`src/rtl/fetch_stage.sv`:
```
// Instruction fetch stage: drives a synchronous instruction ROM, tags returned words with their PC
// and offers them to decode over valid/ready. Optional FETCH_SKID_EN adds a 3-entry output FIFO.
module fetch_stage #(
    parameter int          DEPTH      = 512,
    parameter logic [31:0] RESET_PC   = 32'h0000_0000,
    localparam int         ADDR_WIDTH = $clog2(DEPTH)
) (
    input  logic                  i_clk,
    input  logic                  i_rst,
    output logic [ADDR_WIDTH-1:0] o_rom_addr,
    input  logic [31:0]           i_rom_data,
    input  logic                  i_redirect,
    input  logic [31:0]           i_redirect_pc,
    output logic                  o_valid,
    input  logic                  i_ready,
    output logic [31:0]           o_instr,
    output logic [31:0]           o_pc
);

    localparam logic [31:0] RESET_PC_ALIGNED = {RESET_PC[31:2], 2'b00};

    logic [31:0] redirect_target;
    logic [31:0] sel_pc;

    assign redirect_target = {i_redirect_pc[31:2], 2'b00};
    assign o_rom_addr      = sel_pc[ADDR_WIDTH+1:2];

`ifdef FETCH_SKID_EN

    logic [31:0] fetch_pc_q,    fetch_pc_d;
    logic [31:0] inflight_pc_q, inflight_pc_d;
    logic        inflight_q,    inflight_d;
    logic [1:0]  count_q,       count_d;
    logic [31:0] slot_pc_q    [3];
    logic [31:0] slot_pc_d    [3];
    logic [31:0] slot_instr_q [3];
    logic [31:0] slot_instr_d [3];

    logic        issue;
    logic        push;
    logic        pop;
    logic [1:0]  eff_count;

    // Issue decision sees only registered occupancy, so i_ready never reaches the ROM address.
    assign issue     = ({1'b0, count_q} + {2'b00, inflight_q}) <= 3'd2;
    assign push      = inflight_q;
    assign pop       = (count_q != 2'd0) & i_ready;
    assign eff_count = count_q - {1'b0, pop};

    always_comb begin
        if (i_rst) begin
            sel_pc = RESET_PC_ALIGNED;
        end else if (i_redirect) begin
            sel_pc = redirect_target;
        end else begin
            sel_pc = fetch_pc_q;
        end
    end

    always_comb begin
        fetch_pc_d    = fetch_pc_q;
        inflight_pc_d = inflight_pc_q;
        inflight_d    = inflight_q;
        count_d       = count_q;
        if (i_redirect) begin
            count_d       = 2'd0;
            inflight_d    = 1'b1;
            inflight_pc_d = redirect_target;
            fetch_pc_d    = redirect_target + 32'd4;
        end else begin
            count_d    = count_q + {1'b0, push} - {1'b0, pop};
            inflight_d = issue;
            if (issue) begin
                inflight_pc_d = fetch_pc_q;
                fetch_pc_d    = fetch_pc_q + 32'd4;
            end
        end
    end

    always_ff @(posedge i_clk or posedge i_rst) begin
        if (i_rst) begin
            fetch_pc_q    <= RESET_PC_ALIGNED;
            inflight_pc_q <= RESET_PC_ALIGNED;
            inflight_q    <= 1'b0;
            count_q       <= 2'd0;
        end else begin
            fetch_pc_q    <= fetch_pc_d;
            inflight_pc_q <= inflight_pc_d;
            inflight_q    <= inflight_d;
            count_q       <= count_d;
        end
    end

    // Shift-register FIFO: slot 0 is always the head, so outputs come straight from flops.
    for (genvar gi = 0; gi < 3; gi++) begin : g_slot
        always_comb begin
            slot_pc_d[gi]    = slot_pc_q[gi];
            slot_instr_d[gi] = slot_instr_q[gi];
            if (!i_redirect) begin
                if (pop) begin
                    if (gi < 2) begin
                        slot_pc_d[gi]    = slot_pc_q[(gi < 2) ? gi + 1 : gi];
                        slot_instr_d[gi] = slot_instr_q[(gi < 2) ? gi + 1 : gi];
                    end
                end
                if (push && (eff_count == 2'(gi))) begin
                    slot_pc_d[gi]    = inflight_pc_q;
                    slot_instr_d[gi] = i_rom_data;
                end
            end
        end

        always_ff @(posedge i_clk or posedge i_rst) begin
            if (i_rst) begin
                slot_pc_q[gi]    <= RESET_PC_ALIGNED;
                slot_instr_q[gi] <= 32'd0;
            end else begin
                slot_pc_q[gi]    <= slot_pc_d[gi];
                slot_instr_q[gi] <= slot_instr_d[gi];
            end
        end
    end

    assign o_valid = (count_q != 2'd0);
    assign o_instr = slot_instr_q[0];
    assign o_pc    = slot_pc_q[0];

`else

    logic [31:0] fetch_pc_q, fetch_pc_d;
    logic [31:0] pc_q,       pc_d;
    logic        valid_q,    valid_d;
    logic        stall;

    assign stall = valid_q & ~i_ready & ~i_redirect;

    // The ROM has no enable, so a stall re-presents the offered word's address to hold its data.
    always_comb begin
        if (i_rst) begin
            sel_pc = RESET_PC_ALIGNED;
        end else if (i_redirect) begin
            sel_pc = redirect_target;
        end else if (stall) begin
            sel_pc = pc_q;
        end else begin
            sel_pc = fetch_pc_q;
        end
    end

    always_comb begin
        pc_d       = sel_pc;
        fetch_pc_d = sel_pc + 32'd4;
        valid_d    = 1'b1;
    end

    always_ff @(posedge i_clk or posedge i_rst) begin
        if (i_rst) begin
            fetch_pc_q <= RESET_PC_ALIGNED;
            pc_q       <= RESET_PC_ALIGNED;
            valid_q    <= 1'b0;
        end else begin
            fetch_pc_q <= fetch_pc_d;
            pc_q       <= pc_d;
            valid_q    <= valid_d;
        end
    end

    assign o_valid = valid_q & ~i_redirect;
    assign o_instr = i_rom_data;
    assign o_pc    = pc_q;

`endif

endmodule

```
`config.mk`:
```
export PLATFORM = asap7
export DESIGN_NAME = fetch_stage
export DESIGN_NICKNAME = d
export VERILOG_FILES = /design/src/rtl/fetch_stage.sv
export SDC_FILE = /design/constraint.sdc
export NUM_CORES = 1
export LEC_CHECK = 0
export BUFFER_PORTS_ARGS = -buffer_cell BUFx3_ASAP7_75t_R
export CORE_ASPECT_RATIO = 0.75
export CORE_UTILIZATION = 40
export CORNER = TC
export CTS_CLUSTER_SIZE = 8
export DETAILED_ROUTE_END_ITERATION = 8
export PLACE_DENSITY = 0.67
export SLEW_MARGIN = 20
export SYNTH_ARGS = -nofsm -noshare
export SYNTH_HDL_FRONTEND = slang
export SYNTH_SLANG_ARGS = --single-unit
```
`constraint.sdc`:
```
# times in ps, capacitances in fF
create_clock -name i_clk -period 700 [get_ports i_clk]
set_clock_uncertainty 20 [all_clocks]
set_input_delay 70 -clock i_clk [delete_from_list [all_inputs] [get_ports i_clk]]
set_output_delay 70 -clock i_clk [all_outputs]
set_load 2 [all_outputs]
```
==> reports/qor.txt <==
Max stage delay on crit path = 103 ps
Via-to-Cell Ratio = 6.24
# nets final = 537
CTS resizes = 0
DIE WIDTH = 15.1 microns
Reg2Reg Depth = 8
commonest non-fill, non-tap cell in the layout = BUFx3
H-tree lvl count = 3
number of remaining DRC errors = 0
fin crit period = 496 ps
top cells by area, synth = DFFASRHQNx1 (45%), AND3x1 (10%), BUFx2 (7.8%)
Area Overhead vs Synth = 15.5%
max-slew violation count = 0
Setup Crit Path Kind = reg -> reg
sinks on the clock net = 61
PortBufs = 73
wire length on M4 = 92 microns
layout cell share with drive strength beyond 1 = 29.0%
Cells on Worst Hold Path = 2
core area = 127 sq um
max cap viols = 0
maximum vdd ir drop = 0.000976 V
synthesized netlist cell count = 384
Max FO, Critical Path = 31
pre-CTS WS = 165 ps
Syn. warnings = 1
fmax = 2020 MHz
Register-to-Register Setup Slack = 204 ps
CP Buf/Inv Count = 0
Worst-path clk slew = 20 ps
TNS Setup = 0 ps
P_leak = 0.0388 uW
GRT Overall Usage = 6.83%
Die Y = 11.8 microns
Crit. End Element = register
Tcrit/Tclk final = 70.9%
CP Cell Sequence = NOR2x1 > AND3x1 > OR3x1 > OR3x2 > NOR3x2 > NAND2x1 > OR4x1 > XNOR2x2
Power Density = 3720 nW/um^2
CP max stage cell = NOR2x1
vias in the first global route = 3246
Critical Path Start Type = register
Hold-fix buffers, CTS = 0
most frequent cells in the layout = BUFx3 (77), TIEHIx1 (62), DFFASRHQNx1 (61)
clk root buf = BUFx4
Detailed Routing Iterations Pass 1 = 2
hold worst-path end = o_pc[30]$_DFF_PP0_
outcome = complete, no violations
CP Depth = 8
Yosys top cell area share = 44.9%
die area = 179 sq um
cts bufs inserted = 9
gr ovfl total = 0
1st-iter DRT viols = 90
DPL Wire Length = 700 microns
final-report setup violation count = 0
HP Start = i_redirect_pc[30]
total wire length = 963 microns
CP top delay family = simple AND/OR/NAND/NOR gates
Seq/Total Area, Yosys = 44.9%
ANT cells = 0
DR vias = 3392
average size of a mapped cell = 0.134 sq um
worst-margin pin slew = 236 ps
Seq cells post-synth = 61
GP Congestion = 0.518
FP Rows = 36
WL/cell = 1.77 microns
Worst Setup SP = valid_q$_DFF_PP0_
Final Hold Vio Count = 0
synthesized area = 51.5 sq um
Min-Delay Path Class = in -> reg
DRT antenna net count = 0
setup bufs post-CTS = 0
Max Root-Sink Buffers = 2
largest net degree at the start of global routing = 57
routed length on M3 = 434 microns
relative slew slack = 26.2%
fraction of registers with async set/reset = 100%
# fillers = 680
Distinct cells, synth = 35
Worst Path Arrival = 523 ps
Top Ports = 142
unrepaired setup endpoints after global routing = no
CTS tree = done
setup slack after layout = 204 ps
first-pass GRT wire length = 1.55 mm
r2r endpoint = fetch_pc_q[17]$_DFF_PP0_
post-synth top area cell = DFFASRHQNx1
Initial Util = 40.6%
Clock Latency Late Sink = 61 ps
r2r startpoint = valid_q$_DFF_PP0_
Worst EP required = 726 ps
Synth Flop Type = DFFASRHQNx1
wl on M2 = 377 microns
report_power, final:
part           switching [uW]  internal [uW]  leakage, uW  total (uW)
registers                3.57           83.2      0.00990        86.8
clock network            35.1           45.8      0.00223        80.9
logic                    28.4           25.3       0.0266        53.7
total                    67.1            154       0.0388         221
registers in the layout, summed over array words and instances (netlist names):
register / cells
valid_q: 1
o_pc: 30
fetch_pc_q: 30
stage by stage:
stage               utilization [%]  area [sq um]  total power (uW)  hold WS, ps  cells
detailed placement             45.5          57.8               143         73.1    530
CTS                            46.9          59.5               223         20.0    544
global placement               45.5          57.8               142         71.6    530
finish                         46.9          59.5               221         22.0    544
global route                   46.9          59.5               230         18.2    544
floorplan                         -          54.3               134         67.6    446
worst max-delay path by stage:
stage	end
floorplan	fetch_pc_q[29]$_DFF_PP0_
global placement	fetch_pc_q[31]$_DFF_PP0_
detailed placement	fetch_pc_q[31]$_DFF_PP0_
CTS	fetch_pc_q[31]$_DFF_PP0_
global route	fetch_pc_q[17]$_DFF_PP0_
finish	fetch_pc_q[17]$_DFF_PP0_
layout make-up:
type / instances / area (sq um) / share of cell area (%)
Inverter: 59 / 2.61 / 4.38
Tap cell: 72 / 2.10 / 3.53
Sequential cell: 61 / 23.1 / 38.8
Multi-Input combinational cell: 197 / 20.4 / 34.3
Tie cell: 64 / 2.80 / 4.70
Clock buffer: 14 / 1.75 / 2.94
Timing Repair Buffer: 77 / 6.74 / 11.3
routing by layer:
metal  part of all wire, %  vias up  global-route usage, %
M7                       0        -                      0
M6                    0.42        0                  0.418
M5                     5.6       20                   2.58
M4                     9.6       79                   3.05
M3                      45      198                   12.2
M2                      39     1806                   15.7
M1                       -     1289                      -
synthesized netlist by cell type (2+ instances only):
cell type     n
AND3x1       60
INVx2         2
XNOR2x2      19
BUFx2        55
OA211x2       3
AO21x1        5
OR4x1        18
BUFx4f        2
OR3x1        17
AND2x2        3
BUFx6f        3
NAND2x1       6
NOR2x1       29
OA22x2        2
OR2x2         4
BUFx3         4
DFFASRHQNx1  61
INVx1        57
OA21x2        6
AOI21x1       2
OAI21x1      12
logic make-up after synthesis:
family | synth area share [%]
AO/OA/AOI/OAI | 6.90
XOR/XNOR | 6.56
flip-flops | 44.9
buffers and inverters | 15.3
other | 0.170
AND/OR/NAND/NOR | 26.2
Note: power is estimated with default switching activity, not from simulation.
